===== src/rtl/regfile_scoreboard.sv =====
// regfile_scoreboard: per-register pending-write hazard tracker for the 8x16 pipeline register file.
// Define SCOREBOARD_STATS_EN to add the saturating stall_cycles counter output.
module regfile_scoreboard #(
    parameter int ADDR_WIDTH = 3,
    parameter int CNT_WIDTH  = 2
) (
    input  logic                            clk,
    input  logic                            rst,
    input  logic                            issue_valid,
    input  logic                            issue_writes,
    input  logic [ADDR_WIDTH-1:0]           issue_dest,
    input  logic                            src1_used,
    input  logic [ADDR_WIDTH-1:0]           src1_addr,
    input  logic                            src2_used,
    input  logic [ADDR_WIDTH-1:0]           src2_addr,
    input  logic                            wb_valid,
    input  logic [ADDR_WIDTH-1:0]           wb_addr,
    input  logic                            flush,
    output logic                            stall,
    output logic [2**ADDR_WIDTH-1:0]        busy_mask,
    output logic [ADDR_WIDTH+CNT_WIDTH-1:0] outstanding,
    output logic                            wb_underflow
`ifdef SCOREBOARD_STATS_EN
    ,
    output logic [15:0]                     stall_cycles
`endif
);
    localparam int NREGS = 2**ADDR_WIDTH;
    localparam int OW = ADDR_WIDTH + CNT_WIDTH;
    localparam logic [CNT_WIDTH-1:0] MAX_PEND = '1;
    logic [CNT_WIDTH-1:0] pend     [NREGS];
    logic [CNT_WIDTH-1:0] pend_nxt [NREGS];
    logic [CNT_WIDTH-1:0] eff      [NREGS];
    logic [NREGS-1:0] inc, dec, busy_nxt;
    logic [OW-1:0] sum_nxt;
    logic accept;
    // A same-cycle writeback lands before the negedge read, so it already clears the hazard.
    always_comb begin
        for (int r = 0; r < NREGS; r++) begin
            dec[r] = wb_valid && wb_addr == ADDR_WIDTH'(r) && pend[r] != '0;
            eff[r] = pend[r] - CNT_WIDTH'(dec[r]);
        end
    end
    assign stall = !rst && issue_valid && !flush &&
                   ((src1_used && eff[src1_addr] != '0) ||
                    (src2_used && eff[src2_addr] != '0) ||
                    (issue_writes && eff[issue_dest] == MAX_PEND));
    assign accept = issue_valid && !stall && !flush;
    always_comb begin
        sum_nxt = '0;
        for (int r = 0; r < NREGS; r++) begin
            inc[r] = accept && issue_writes && issue_dest == ADDR_WIDTH'(r);
            pend_nxt[r] = flush ? '0 : pend[r] + CNT_WIDTH'(inc[r]) - CNT_WIDTH'(dec[r]);
            busy_nxt[r] = pend_nxt[r] != '0;
            sum_nxt = sum_nxt + OW'(pend_nxt[r]);
        end
    end
    always_ff @(posedge clk or posedge rst) begin
        if (rst) begin
            pend         <= '{default: '0};
            busy_mask    <= '0;
            outstanding  <= '0;
            wb_underflow <= 1'b0;
        end else begin
            pend        <= pend_nxt;
            busy_mask   <= busy_nxt;
            outstanding <= sum_nxt;
            if (!flush && wb_valid && pend[wb_addr] == '0)
                wb_underflow <= 1'b1;
        end
    end
`ifdef SCOREBOARD_STATS_EN
    always_ff @(posedge clk or posedge rst) begin
        if (rst)
            stall_cycles <= '0;
        else if (stall && stall_cycles != 16'hFFFF)
            stall_cycles <= stall_cycles + 16'd1;
    end
`endif
endmodule


===== config.mk =====
export PLATFORM = asap7
export DESIGN_NAME = regfile_scoreboard
export DESIGN_NICKNAME = d
export VERILOG_FILES = /design/src/rtl/regfile_scoreboard.sv
export SDC_FILE = /design/constraint.sdc
export NUM_CORES = 1
export LEC_CHECK = 0
export BUFFER_PORTS_ARGS = -buffer_cell BUFx2_ASAP7_75t_R
export CAP_MARGIN = 0
export CELL_PAD_IN_SITES_DETAIL_PLACEMENT = 1
export CELL_PAD_IN_SITES_GLOBAL_PLACEMENT = 2
export CORE_ASPECT_RATIO = 0.8
export CORE_MARGIN = 1.5
export CORE_UTILIZATION = 42
export CORNER = TC
export DETAILED_ROUTE_END_ITERATION = 10
export GPL_TIMING_DRIVEN = 0
export PLACE_DENSITY = 0.95
export REMOVE_ABC_BUFFERS = 1
export SETUP_SLACK_MARGIN = 50.0
export SYNTH_ARGS = -nofsm -noshare
export SYNTH_HDL_FRONTEND = slang
export SYNTH_SLANG_ARGS = --single-unit

===== constraint.sdc =====
# times in ps, capacitances in fF
create_clock -name clk -period 2020 [get_ports clk]
set_input_delay 404 -clock clk [delete_from_list [all_inputs] [get_ports clk]]
set_output_delay 404 -clock clk [all_outputs]
set_load 5 [all_outputs]

After elaboration in Yosys (flattened, before gate mapping)
Index checks and enable logic that the tools add are counted.
Cells by class
  $add $sub $neg: 31
  $lt $le $gt $ge: 4
  eq/ne operators: 15
  multiplexer cells: 20
  bitwise gates (word level): 4
  reductions and logical operators: 61
Operators by type and width (number)
  nonzero test 2 bit: 18
  logical AND 1 bit: 35
  two-way mux 2 bit: 16
  subtractor 2 x 1 -> 2 bit: 16
  binary-select mux 2 bit (select 3 bit): 4
  equality test 3 bit (second input constant): 8
  adder 5 x 2 -> 5 bit: 4
  adder 2 x 1 -> 2 bit: 8
  greater-or-equal comparator 4 bit (second input constant): 4
  NOT 3 -> 4 bit: 4
  equality test 3 x 2 -> 1 bit (second input constant): 4
  equality test 3 x 1 -> 1 bit (second input constant): 2
  logical NOT 3 bit: 2
  adder 4 x 2 -> 5 bit: 1
  adder 3 x 2 -> 4 bit: 1
  adder 2 x 2 -> 3 bit: 1
  logical NOT 1 bit: 3
  equality test 2 bit (second input constant): 1
  logical NOT 2 bit: 1
  logical OR 1 bit: 2
Storage, ports and cells
  flip-flop bits (word level): 30
  input port bits: 20
  output and inout port bits: 15
  word-level logic and storage cells: 146

Logic depth before layout (Yosys ltp)
Gate-level depths: netlist of the first run.
  depth after elaboration: 27
  depth in mapped cells: 23
  gate-level depth less buffers: 21

Worst setup path before layout of the first run
OpenSTA, ideal clock, no wires.
  kind: input to register
  start: in rst
  end: reg outstanding[3]
  setup time: 18.8 ps
  arrival: 1193.0 ps
  required time: 2001.2 ps
  setup slack: 808.2 ps
  cell stages on the path: 20
  path buffers: 1
  cells stage by stage: INVx1 > AND3x1 > NAND2x1 > AO21x1 > OR4x1 > AND5x1 > BUFx3 > AO21x1 > AO21x1 > AND2x2 > FAx1 > FAx1 > INVx1 > FAx1 > INVx1 > FAx1 > AO21x1 > FAx1 > XOR2x2 > XNOR2x2
On the way
  longest elaborated chain between the ends: 19
  elaborated cells on any way between the ends: 47
  classes of those cells: add/sub (23); mux (8); reduce/logical (16)
RTL lines
  start, declared: line 8  | input logic rst,
  logical NOT 1 bit (no line) (*)
  logical AND 1 bit (*) (3 in series): line 44  | assign stall = !rst && issue_valid && !flush &&
  logical NOT 1 bit (*): line 48  | assign accept = issue_valid && !stall && !flush;
  logical AND 1 bit (*) (2 in series): line 48
  logical AND 1 bit (*): line 52  | inc[r] = accept && issue_writes && issue_dest == ADDR_WIDTH'(r);
  logical AND 1 bit: line 52
  adder 2 x 1 -> 2 bit: line 53  | pend_nxt[r] = flush ? '0 : pend[r] + CNT_WIDTH'(inc[r]) - CNT_WIDTH'(dec[r]);
  subtractor 2 x 1 -> 2 bit: line 53
  two-way mux 2 bit: line 53
  adder 2 x 2 -> 3 bit: line 55  | sum_nxt = sum_nxt + OW'(pend_nxt[r]);
  adder 3 x 2 -> 4 bit: line 55
  adder 4 x 2 -> 5 bit: line 55
  adder 5 x 2 -> 5 bit (3 in series): line 55
  adder 5 x 2 -> 5 bit (*): line 55
  via sum_nxt[3]: line 35  | logic [OW-1:0] sum_nxt;
  end signal, assigned: line 67  | outstanding <= sum_nxt;
  end, declared: line 21  | output logic [ADDR_WIDTH+CNT_WIDTH-1:0] outstanding,
Mark *: on every way through the listed nets, which the timed path passes. The rest lies on a longest branch.
A chain may end at the register's enable or synchronous reset.

Final worst setup path of the first run
Same ends and word-level chain as after synthesis.

==> results of run 1 <==
-- state kept, by name (all words and copies together) (netlist names) --
name	flops
outstanding	5
pend	16
wb_underflow	1
busy_mask	8
-- path summary, 6_finish.rpt --
check / slack [ps] / depth (start not counted) / startpoint / endpoint
worst max-delay path: 716 / 20 / rst / outstanding[3]
worst min-delay path: 69 / 2 / wb_underflow / wb_underflow
worst max register to register: 1059 / 19 / pend[13] / outstanding[3]
worst min register to register: 69 / 2 / wb_underflow / wb_underflow
max in group asynchronous: 1555 / 2 / rst / outstanding[2]
min in group asynchronous: 421 / 2 / rst / busy_mask[2]
-- synthesized netlist by cell type, drive strengths merged (6+ instances only) --
library cell / instances / share of area, %
AOI21: 8 / 2.1
DFFASRHQN: 30 / 26
AND3: 24 / 4.8
FA: 11 / 5.1
OR4: 13 / 3.0
XNOR2: 13 / 4.7
NAND3: 7 / 2.5
BUF: 17 / 3.8
OA21: 11 / 2.5
OR3: 24 / 4.8
OR2: 6 / 1.2
AO21: 25 / 5.0
INV: 54 / 5.6
NOR2: 13 / 2.7
OA211: 10 / 2.6
NAND2: 30 / 5.9
AND2: 24 / 4.8
-- worst max-delay path, delay by kind of cell --
kind / cells / cell delay (ps)
compound gates: 2 / 65
xor+xnor: 2 / 64
fa+ha+maj: 5 / 333
buf+inv: 4 / 173
simple gates: 7 / 294
-- metal layers --
metal  vias to the layer above  GRT usage [%]
M4                          31           1.60
M3                         188           14.3
M1                        1281              -
M5                           0           1.96
M7                           -              0
M6                           0              0
M2                        1927           17.3
-- cell type report --
type	count	area, µm²
Sequential cell	30	11.4
Multi-Input combinational cell	256	28.6
Inverter	54	2.46
Tie cell	30	1.31
Fill cell	713	53.1
Clock inverter	1	0.0729
Tap cell	66	1.92
Clock buffer	6	0.685
Timing Repair Buffer	34	2.48
-- metrics by stage --
| stage | hold WS (ps) | power [mW] |
|---|---|---|
| floorplan | 84.7 | 0.0161 |
| global placement | 68.0 | 0.0188 |
| detailed placement | 69.8 | 0.0189 |
| CTS | 69.5 | 0.0311 |
| global route | 71.5 | 0.0322 |
| finish | 69.3 | 0.0310 |
-- placed cells by master (no fill, tap or decap), types with 5 or more instances in the layout --
cell type and count:
AND2x2_ASAP7_75t_R 24, AND3x1_ASAP7_75t_R 23, AND4x1_ASAP7_75t_R 5, AO21x1_ASAP7_75t_R 25, AO31x2_ASAP7_75t_R 5, AOI211x1_ASAP7_75t_R 5
AOI21x1_ASAP7_75t_R 8, BUFx2_ASAP7_75t_R 34, BUFx4_ASAP7_75t_R 5, DFFASRHQNx1_ASAP7_75t_R 30, FAx1_ASAP7_75t_R 11, INVx1_ASAP7_75t_R 51
NAND2x1_ASAP7_75t_R 30, NAND3x1_ASAP7_75t_R 7, NOR2x1_ASAP7_75t_R 12, OA211x2_ASAP7_75t_R 10, OA21x2_ASAP7_75t_R 11, OAI21x1_ASAP7_75t_R 5
OR2x2_ASAP7_75t_R 6, OR3x1_ASAP7_75t_R 24, OR4x1_ASAP7_75t_R 13, TIEHIx1_ASAP7_75t_R 30, XNOR2x2_ASAP7_75t_R 13
-- kinds of logic after synthesis --
logic type	count (synthesis)
buffers and inverters	71
AO/OA/AOI/OAI	76
flip-flops	30
adder cells (fa/ha/maj)	11
AND/OR/NAND/NOR	155
other	1
XOR/XNOR	14
-- power by group --
group	internal [mW]	switching [mW]	leakage [nW]
Clock	0.00632	0.00610	0.912
Sequential	0.0101	0.000167	4.29
Combinational	0.00292	0.00540	34.5
Total	0.0193	0.0117	39.7
==> results, run 1 <==
- The run finished with clean final reports.
- Excluding fillers, the count of instances in the completed layout stands at 477.
- The number of H-tree branching levels is 2.
- The worst path meets setup with roughly 720 ps of slack.
- The number of hold buffers added after CTS was 0.
- The first global-routing pass estimated 1.64 mm of wire.
- The cell area after placement is 48.2 µm².
- The number of pins exceeding their max-slew limit in the final report is 0.
- The post-cts sizing count is 0.
- The power per cell area is ~630 nW/µm².
- A synthesized cell averages between 0.1 and 0.15 µm².
- Clock skew on the completed layout was measured at 3.36 ps.
- The layout cell share with drive strength beyond 1 is 29.4%.
- For the worst setup path, the data required time is approximately 2100 ps.
- Across the run, the number of max-cap violations was 0.
- The clock tree root buffer cell is BUFx4_ASAP7_75t_R.
- Data on the critical path arrives at its endpoint at roughly 1300 ps.
- The cell that appears most often on the critical path is FAx1_ASAP7_75t_R.
- The largest family of logic cells by synthesized area is simple AND/OR/NAND/NOR gates.
- The wire length per cell is 2.19 µm.
- The count of endpoints failing hold in the final timing report is 0.
- The min-delay analysis places its worst path in the category reg2reg.
- Clock-pin slew was measured on the worst setup and hold paths at a little under 20 ps.
- The share of synthesized cell area in and, or, nand and nor gates is 34.1%.
- The fraction of registers with async set/reset is 100%.
- From left edge to right edge, the die measures 14.5 µm.
- Summing over every cut layer, the via total after detailed routing is 3427.
- The number of buffers added by the clock tree synthesis step is 5.
- Summed over all cells, the static leakage comes to 39.7 nW.
- At the pin with the least slew margin, the transition time is about 280 ps.
- The worst-case setup slack after placement is 657 ps.
- TritonCTS built the clock tree.
- The total die area is 176 µm².
- After routing the design area is 48.9 µm².
- The largest net degree at the start of global routing is 32.
- The sort of element at the end of the critical path is a flop.
- For this run, the register share of the synthesized area comes to 25.7%.
- The M2 routed wirelength after detailed routing is 418 µm.
- The post-synthesis cell count is 358.
- The die boundary height is 12.2 µm.
- STA classifies the critical path startpoint as an input pin.
- The Yosys warning count is 1.
- The area growth from synthesis to layout is 10.8%.
- After detailed routing, the total wire length is ~1.0 mm.
- The remaining number of nets flagged by the antenna check after routing is 0.
- The via count of the first global-routing pass is 3242.
- The most common flop cell mapped by yosys is DFFASRHQNx1_ASAP7_75t_R.
- After floorplanning, the core was divided into 33 placement rows.
- The number of iterations in the first detailed-routing pass is 4.
- The M3 routed wirelength is around 500 µm.
- The routed length on M4 is 87 µm.
- For this run the aggregate overflow at the end of global routing stands at 0.
- Dividing the final minimum period by the clock period gives 64.6%.
- Detailed placement ended at an HPWL of 842 µm.
- The worst IR drop on VDD is 0.000234 V.
- The iteration-0 DRC count of the detailed router is a little under 70.
- The worst-case clock buffer depth is 2.
- The share of synthesized cell area in full adder, half adder and majority cells is 5.08%.
- The final antenna diode count is 0.
- For this run, the top clock speed supported by timing is between 700 and 800 MHz.
- The area share of xor/xnor cells in the synthesized design is 5.08%.
- The synthesized flop and latch total is 30.
- At the end of the flow the core is filled with cells to 48.0%.
- The highest metal layer carrying signal wires in the routed design is M5.
- Along the worst path, the maximum fanout reaches 31.
- The worst slew margin relative to its limit is roughly 14%.
- The synthesized netlist contains 38 unique library cells.
- The signal on the critical path passes through BUFx2, INVx1, AND3x1, NAND2x1, AO21x1, OR4x1, AND5x1, NAND2x1, OR5x1, AND3x1, FAx1, FAx1, INVx1, FAx1, INVx1, FAx1, AO21x1, FAx1, XOR2x2, XNOR2x2.
- The count of input and output buffers is 34.
- Counting I/O delays and the setup requirement, the final critical path takes approximately 1300 ps.
- The fraction of the mapped netlist area in compound gates is 20.6%.
- The number of setup buffers added after CTS is 0.
- For this design, the slowest cell found on the critical path is INVx1_ASAP7_75t_R.
- At the later pin of the worst-skew pair, clock insertion delay measures 55 ps.
- The number of remaining DRC errors is 0.
- The final setup violation count is 0.
- The post-synth design cell area is 44.2 µm².
- The mean number of vias per cell is approximately 7.2.
- The count of placed standard cells including taps is 470.
- The area of the core region is 102 µm².
- Routability-driven placement finished with a final weighted congestion of 0.572.
- After the last flow step, the layout net total stands at about 440.
- For this run, the total global-route usage over all layers was measured as under 10%.
- In this run the count of I/O pins placed on the die edge is 35.
- The tree built by TritonCTS fans out to 30 sinks.
- The critical path's largest stage delay is 119 ps.
- The critical path is of the in2reg type.
- Setup repair after global routing left no endpoint under its margin.
- The aggregate negative setup slack is 0 ps.
- The effective utilization at floorplan is around 43%.
Note: power is estimated with default switching activity, not from simulation.
==> run 2: changes to the inputs <==
--- a/config.mk
+++ b/config.mk
@@ -11,11 +11,11 @@
 export CELL_PAD_IN_SITES_GLOBAL_PLACEMENT = 2
 export CORE_ASPECT_RATIO = 0.8
 export CORE_MARGIN = 1.5
-export CORE_UTILIZATION = 42
+export CORE_UTILIZATION = 39
 export CORNER = TC
 export DETAILED_ROUTE_END_ITERATION = 10
 export GPL_TIMING_DRIVEN = 0
-export PLACE_DENSITY = 0.95
+export PLACE_DENSITY = 0.89
 export REMOVE_ABC_BUFFERS = 1
 export SETUP_SLACK_MARGIN = 50.0
 export SYNTH_ARGS = -nofsm -noshare
==> constraint.sdc (replaced) <==
# times in ps, capacitances in fF
create_clock -name clk -period 1237 [get_ports clk]
set_input_delay 247.4 -clock clk [delete_from_list [all_inputs] [get_ports clk]]
set_output_delay 247.4 -clock clk [all_outputs]
set_load 5 [all_outputs]
==> results, run 2 (same netlist as run 1, synthesis figures left out) <==
- The number of rows created at floorplan is 34 (+3.0%).
- The global-route wire length before repair is 1.70 mm (+3.4%).
- The final setup violation count is 0 (unchanged).
- The number of cells traversed by the worst hold path is 2 (unchanged).
- The shortest period the worst path allows is 1137 ps.
- The final core area utilization was 45.1% (-2.9 points).
- The number of top-level pins is 35 (unchanged).
- The post-cts sizing count is 0 (unchanged).
- The tightest hold margin is 67.5 ps (-1.81 ps).
- The worst setup path is captured at a flop.
- The die boundary width was 14.9 µm (+3.0%).
- The area of the core region is 109 µm² (+6.9%).
- The via count of the first global-routing pass is 3365 (+3.8%).
- The worst slew margin relative to its limit is 14.2% (+0.64 points).
- The switching power total is 0.0201 mW (+72%).
- From synthesis to final layout, the design area changed by 11.4%.
- The number of iterations in the first detailed-routing pass is 4 (unchanged).
- The switching power share of the total is 36.5% (-1.1 points).
- The worst endpoint required time was 1276 ps (-781 ps).
- The worst-case clock buffer depth is 2 (unchanged).
- The final weighted congestion in routability-driven placement was 0.564 (-1.4%).
- The final worst-path cycle share is 91.9%.
- The post-CTS setup-driven buffer insertion count came to 0 (unchanged).
- The overall power consumption is 0.0551 mW (+77%).
- STA classifies the critical path startpoint as an input pin.
- Setup repair after global routing left no endpoint under its margin.
- The clock transition at the registers of the reported paths came to 21 ps (+2 ps).
- The worst-margin pin slew is 274 ps (-2.05 ps).
- The remaining number of nets flagged by the antenna check after routing is 0 (unchanged).
- The depth of the most critical reg-to-reg path is 19 (unchanged).
- The post-route cell area came to 49.2 µm² (+0.57%).
- In the final layout, the registers with the most flip-flops are pend: 16 flops, busy_mask: 8 flops, outstanding: 5 flops.
- The effective utilization at floorplan is 40.5% (-2.8 points).
- The cell area after placement was 48.2 µm² (+0.12%).
- The number of sinks handled by clock tree synthesis is 30 (unchanged).
- The arrival time reported for the critical path endpoint was 1176 ps (-165 ps).
- The post-detailed-placement half-perimeter wirelength was 863 µm (+2.4%).
- The wire length per cell was 2.24 µm (+2.3%).
- The power per cell area is 1120 nW/µm² (+76%).
- The die boundary height was 12.5 µm (+2.8%).
- The library cell used most frequently in the layout, excluding fill and tap cells, is INVx1_ASAP7_75t_R.
- The flow ran to the end, and the final reports show no timing, DRC or antenna violations.
- The biggest fanout along the worst timing path is 31 (unchanged).
- The insertion delay to the later sink of the worst-skew pair came to 56 ps (about the same).
- The number of pins exceeding their max-slew limit in the final report came to 0 (unchanged).
- The number of buffers added by the clock tree synthesis step was 5 (unchanged).
- The aggregate negative setup slack is 0 ps (unchanged).
- The power share of the combinational group was 24.7% (-2.2 points).
- The final worst clock skew came to 3.16 ps (-0.195 ps).
- The flip-flop count of the largest register, all copies and words added came to 16 (unchanged).
- The register containing the most flip-flops in the final layout is pend.
- The number of hold-repair buffers added at the cts stage is 0 (unchanged).
- The leakage dissipation was 40.0 nW (+0.84%).
- The max-cap violation count was 0 (unchanged).
- The count of input and output buffers is 34 (unchanged).
- The critical path is of the in2reg type.
- The clock tree root buffer cell is BUFx4_ASAP7_75t_R.
- The power share of the sequential group is 30.4% (-2.7 points).
- The internal power consumption is 0.0350 mW (+81%).
- The layout cell share with drive strength beyond 1 came to 29.6% (+0.17 points).
- The part of the power in the clock network is 44.9% (+4.9 points).
- The total die area is 187 µm² (+5.9%).
- Leaving out fill and tap cells, the most frequent cells in the layout are INVx1_ASAP7_75t_R, BUFx2_ASAP7_75t_R, NAND2x1_ASAP7_75t_R, DFFASRHQNx1_ASAP7_75t_R, TIEHIx1_ASAP7_75t_R.
- The count of endpoints failing hold in the final timing report is 0 (unchanged).
- Derived from the worst setup path, the maximum achievable clock frequency is 879 MHz.
- The net count of the finished layout is 442 (unchanged).
- The largest net degree at the start of global routing was 32 (unchanged).
- The all-layer global routing usage came to 7.06% (-0.17 points).
- The mean number of vias per cell came to 7.41 (+3.1%).
- TritonCTS built the clock tree.
- The number of H-tree branching levels is 2 (unchanged).
- The total congestion overflow after global routing is 0 (unchanged).
- The total wire length is 1.07 mm (+3.0%).
- The worst IR drop on VDD is 0.000453 V (+93%).
- The type of the tightest min-delay check is reg2reg.
- The detailed-route via count is 3557 (+3.8%).
- The number of remaining DRC errors is 0 (unchanged).
- The iteration-0 DRC count of the detailed router is 71 (+4.4%).
- The final antenna diode count is 0 (unchanged).
run 2: changes by cell type in the layout (fill, tap and decap cells not counted):
cell	delta
INVx4_ASAP7_75t_R	+1
BUFx10_ASAP7_75t_R	+1
INVx3_ASAP7_75t_R	-1
run 2: final cells by class:
cell class                 instances  area (µm²)
timing repair buffer              34        2.48
clock buffer                       7       0.889
tap                               68        1.98
tie                               30        1.31
multi-input combinational        256        28.6
inverter                          54        2.46
clock inverter                     1      0.0875
sequential                        30        11.4
fill                             751        59.8
run 2: power groups by stage:
stage / clock, mW / sequential, mW / combinational, mW
5_1_grt: 0.0260 / 0.0168 / 0.0143
3_3_place_gp: 0 / 0.0173 / 0.0134
4_1_cts: 0.0250 / 0.0167 / 0.0136
3_5_place_dp: 0 / 0.0173 / 0.0135
6_report: 0.0248 / 0.0167 / 0.0136
2_1_floorplan: 0 / 0.0172 / 0.00913
run 2: worst paths after layout:
kind,startpoint,endpoint,slack [ps]
hold reg to reg,wb_underflow,wb_underflow,67
setup reg to reg,pend[13],outstanding[3],286
min in group asynchronous,rst,pend[2],263
setup / recovery,rst,outstanding[3],100
hold / removal,wb_underflow,wb_underflow,67
max in group asynchronous,rst,pend[12],932
run 2: routing by layer:
layer / track usage [%] / up-vias / routed length (µm)
M4: 1.62 / 34 / 79
M1: - / 1282 / -
M2: 16.5 / 2044 / 451
M3: 14.2 / 197 / 506
M5: 1.84 / 0 / 36
M6: 0 / 0 / 0
M7: 0 / - / 0
run 2: worst max-delay path, cell delays in order:
cell	delay, ps
BUFx2_ASAP7_75t_R	17
INVx1_ASAP7_75t_R	117
AND3x1_ASAP7_75t_R	53
NAND2x1_ASAP7_75t_R	16
AO21x1_ASAP7_75t_R	24
OR4x1_ASAP7_75t_R	43
AND5x1_ASAP7_75t_R	60
NAND2x1_ASAP7_75t_R	44
OR5x1_ASAP7_75t_R	39
AND3x1_ASAP7_75t_R	37
FAx1_ASAP7_75t_R	69
FAx1_ASAP7_75t_R	51
INVx1_ASAP7_75t_R	19
FAx1_ASAP7_75t_R	72
INVx1_ASAP7_75t_R	17
FAx1_ASAP7_75t_R	113
AO21x1_ASAP7_75t_R	41
FAx1_ASAP7_75t_R	24
XOR2x2_ASAP7_75t_R	35
XNOR2x2_ASAP7_75t_R	29
run 2: per-stage QoR:
| step | setup WS, ps | cells |
|---|---|---|
| floorplan | 166 | 370 |
| global placement | 43.0 | 472 |
| detailed placement | 33.9 | 472 |
| CTS | 92.4 | 480 |
| global route | 55.4 | 480 |
| finish | 99.8 | 480 |
==> run 3: changes to the inputs <==
--- a/config.mk
+++ b/config.mk
@@ -16,7 +16,6 @@
 export DETAILED_ROUTE_END_ITERATION = 10
 export GPL_TIMING_DRIVEN = 0
 export PLACE_DENSITY = 0.89
-export REMOVE_ABC_BUFFERS = 1
 export SETUP_SLACK_MARGIN = 50.0
 export SYNTH_ARGS = -nofsm -noshare
 export SYNTH_HDL_FRONTEND = slang
==> results, run 3 (same netlist as run 1, synthesis figures left out) <==
- The flow ran to the end, and the final reports show no timing, DRC or antenna violations.
- The register-to-register setup slack is 341 ps (+55 ps).
- The count of input and output buffers was 31 (-8.8%).
- The worst IR drop on VDD is 0.000331 V (-27%).
- The global-route M4 utilization is 2.22% (+0.60 points).
- The final core area utilization came to 46.5% (+1.3 points).
- The post-cts sizing count came to 0 (unchanged).
- The global-route M2 utilization came to 18.3% (+1.8 points).
- The leakage dissipation is 42.5 nW (+6.4%).
- The number of rows created at floorplan is 34 (unchanged).
- The worst hold path belongs to the class reg2reg.
- The final worst-path cycle share came to 89.2% (-2.7 points).
- The fraction of M3 tracks used by global routing is 14.5% (+0.22 points).
- The total die area is 187 µm² (unchanged).
- The area of the core region is 109 µm² (unchanged).
- The depth of the most critical reg-to-reg path is 20 (+1).
- The die boundary height is 12.5 µm (unchanged).
- The kind of start point of the critical path is an input pin.
- The number of remaining DRC errors is 0 (unchanged).
- The number of cells traversed by the worst hold path is 2 (unchanged).
- The wire length per cell is 2.29 µm (+2.2%).
- The number of top-level pins is 35 (unchanged).
- The global-route wire length before repair came to 1.77 mm (+4.4%).
- The worst endpoint required time is 1277 ps (about the same).
- The number of H-tree branching levels came to 2 (unchanged).
- The arrival time reported for the critical path endpoint came to 1143 ps (-33 ps).
- More flip-flops sit in one register than any other, and that register is pend.
- The library cells used most frequently in the layout, excluding fill and tap cells, are INVx1_ASAP7_75t_R, BUFx2_ASAP7_75t_R, NAND2x1_ASAP7_75t_R, DFFASRHQNx1_ASAP7_75t_R, TIEHIx1_ASAP7_75t_R.
- The biggest fanout along the worst timing path is 31 (unchanged).
- The power per cell area was 1100 nW/µm² (-1.6%).
- The final weighted congestion in routability-driven placement is 0.612 (+8.5%).
- The number of sinks handled by clock tree synthesis came to 30 (unchanged).
- The aggregate negative setup slack is 0 ps (unchanged).
- The total congestion overflow after global routing is 0 (unchanged).
- The number of pins exceeding their max-slew limit in the final report is 0 (unchanged).
- The detailed-route via count is 3589 (+0.90%).
- The total wire length is 1.13 mm (+5.2%).
- The startpoint-to-endpoint class of the critical path is in2reg.
- The number of iterations in the first detailed-routing pass came to 4 (unchanged).
- TritonCTS built the clock tree.
- The mean number of vias per cell is 7.27 (-2.0%).
- The switching power share of the total is 36.2% (-0.26 points).
- The largest net degree at the start of global routing came to 32 (unchanged).
- The post-detailed-placement half-perimeter wirelength is 925 µm (+7.3%).
- The clock transition at the registers of the reported paths was 21 ps (about the same).
- The remaining number of nets flagged by the antenna check after routing is 0 (unchanged).
- The power share of the combinational group is 25.8% (+1.1 points).
- The number of buffers added by the clock tree synthesis step came to 5 (unchanged).
- The part of the power in the clock network is 44.2% (-0.7 points).
- The switching power total is 0.0202 mW (+0.62%).
- Clock tree synthesis selected as its root buffer the cell BUFx4_ASAP7_75t_R.
- The tightest hold margin was 68.9 ps (+1.37 ps).
- The worst-case clock buffer depth is 2 (unchanged).
- The worst register-to-register path ends at outstanding[3].
- The shortest period the worst path allows is 1103 ps (-34.0 ps).
- Relative to the synthesized area, the layout overhead comes to 14.7%.
- The largest registers in the layout are pend: 16 flops, busy_mask: 8 flops, outstanding: 5 flops.
- The worst-margin pin slew is 278 ps (+3.88 ps).
- The busiest layer in global routing is M2.
- The post-CTS setup-driven buffer insertion count is 0 (unchanged).
- Setup repair after global routing left no endpoint under its margin.
- The final worst clock skew is 3.30 ps (+0.140 ps).
- In this run the most critical hold path is launched from wb_underflow.
- The via count of the first global-routing pass is 3374 (+0.27%).
- The final worst slack is 134 ps (+34.0 ps).
- The internal power consumption is 0.0356 mW (+1.7%).
- The max-cap violation count was 0 (unchanged).
- The power share of the sequential group was 30.0% (-0.4 points).
- The effective utilization at floorplan is 40.5% (unchanged).
- The all-layer global routing usage came to 7.50% (+0.44 points).
- The end of the worst hold path is wb_underflow.
- The count of endpoints failing hold in the final timing report is 0 (unchanged).
- The layout cell share with drive strength beyond 1 is 31.9% (+2.3 points).
- The final setup violation count is 0 (unchanged).
- The start of the worst register-to-register path is pend[7].
- The number of hold-repair buffers added at the cts stage is 0 (unchanged).
- The leading cell type in the layout, fill and taps excluded is INVx1_ASAP7_75t_R.
- The flip-flop count of the largest register, all copies and words added is 16 (unchanged).
- The net count of the finished layout is 456 (+3.2%).
- The fmax is 906 MHz (+3.1%).
- The iteration-0 DRC count of the detailed router came to 93 (+31%).
- The worst-case setup slack after placement is 64.5 ps (+30.5 ps).
- The worst slew margin relative to its limit is 13.0% (-1.2 points).
- The die boundary width is 14.9 µm (unchanged).
- The insertion delay to the later sink of the worst-skew pair is 56 ps (about the same).
- The sort of element at the end of the critical path is a flop.
- The final antenna diode count is 0 (unchanged).
run 3: how the worst max path moves through the flow:
stage               startpoint              to  slack (ps)
global placement           rst  outstanding[3]          80
CTS                        rst  outstanding[3]         124
global route               rst  outstanding[3]          86
detailed placement         rst  outstanding[3]          64
finish                     rst  outstanding[3]         134
floorplan                  rst  outstanding[3]         182
run 3: final cells by class:
| type | count | area, µm² |
|---|---|---|
| plain buffers | 17 | 1.66 |
| clock buffers | 7 | 0.889 |
| clock inverters | 1 | 0.0875 |
| fillers | 763 | 58.4 |
| inverters | 54 | 2.46 |
| multi-input cells | 256 | 28.6 |
| flip-flops and latches | 30 | 11.4 |
| well taps | 68 | 1.98 |
| tie cells | 30 | 1.31 |
| repair buffers | 31 | 2.26 |
run 3: power by group through the flow:
stage / clock [mW] / combinational (mW) / sequential [mW]
floorplan: 0 / 0.0110 / 0.0172
global placement: 0 / 0.0141 / 0.0172
detailed placement: 0 / 0.0143 / 0.0173
CTS: 0.0253 / 0.0143 / 0.0167
global route: 0.0264 / 0.0151 / 0.0168
finish: 0.0247 / 0.0144 / 0.0168
run 3: through the flow:
stage | power, mW | instance area [µm²] | instances
global placement | 0.0314 | 49.7 | 486
CTS | 0.0563 | 50.7 | 494
finish | 0.0558 | 50.7 | 494
floorplan | 0.0282 | 45.4 | 387
global route | 0.0583 | 50.7 | 494
detailed placement | 0.0315 | 49.7 | 486
run 3: worst max-delay path, cell delays in order:
cell and delay (ps):
BUFx2_ASAP7_75t_R 16, INVx1_ASAP7_75t_R 119, AND3x1_ASAP7_75t_R 54, NAND2x1_ASAP7_75t_R 17, AO21x1_ASAP7_75t_R 25, OR4x1_ASAP7_75t_R 45, AND5x1_ASAP7_75t_R 36, BUFx3_ASAP7_75t_R 33
AO21x1_ASAP7_75t_R 30, AO21x1_ASAP7_75t_R 27, AND2x2_ASAP7_75t_R 25, FAx1_ASAP7_75t_R 62, FAx1_ASAP7_75t_R 52, INVx1_ASAP7_75t_R 20, FAx1_ASAP7_75t_R 71, INVx1_ASAP7_75t_R 18
FAx1_ASAP7_75t_R 111, AO21x1_ASAP7_75t_R 40, FAx1_ASAP7_75t_R 24, XOR2x2_ASAP7_75t_R 35, XNOR2x2_ASAP7_75t_R 29
run 3: per-layer routing:
metal / wire (µm) / share of wire [%] / vias to the layer above
M7: 0 / 0 / -
M6: 0 / 0 / 0
M5: 30 / 2.7 / 0
M4: 109 / 9.6 / 28
M3: 513 / 45 / 221
M2: 477 / 42 / 2029
M1: - / - / 1311
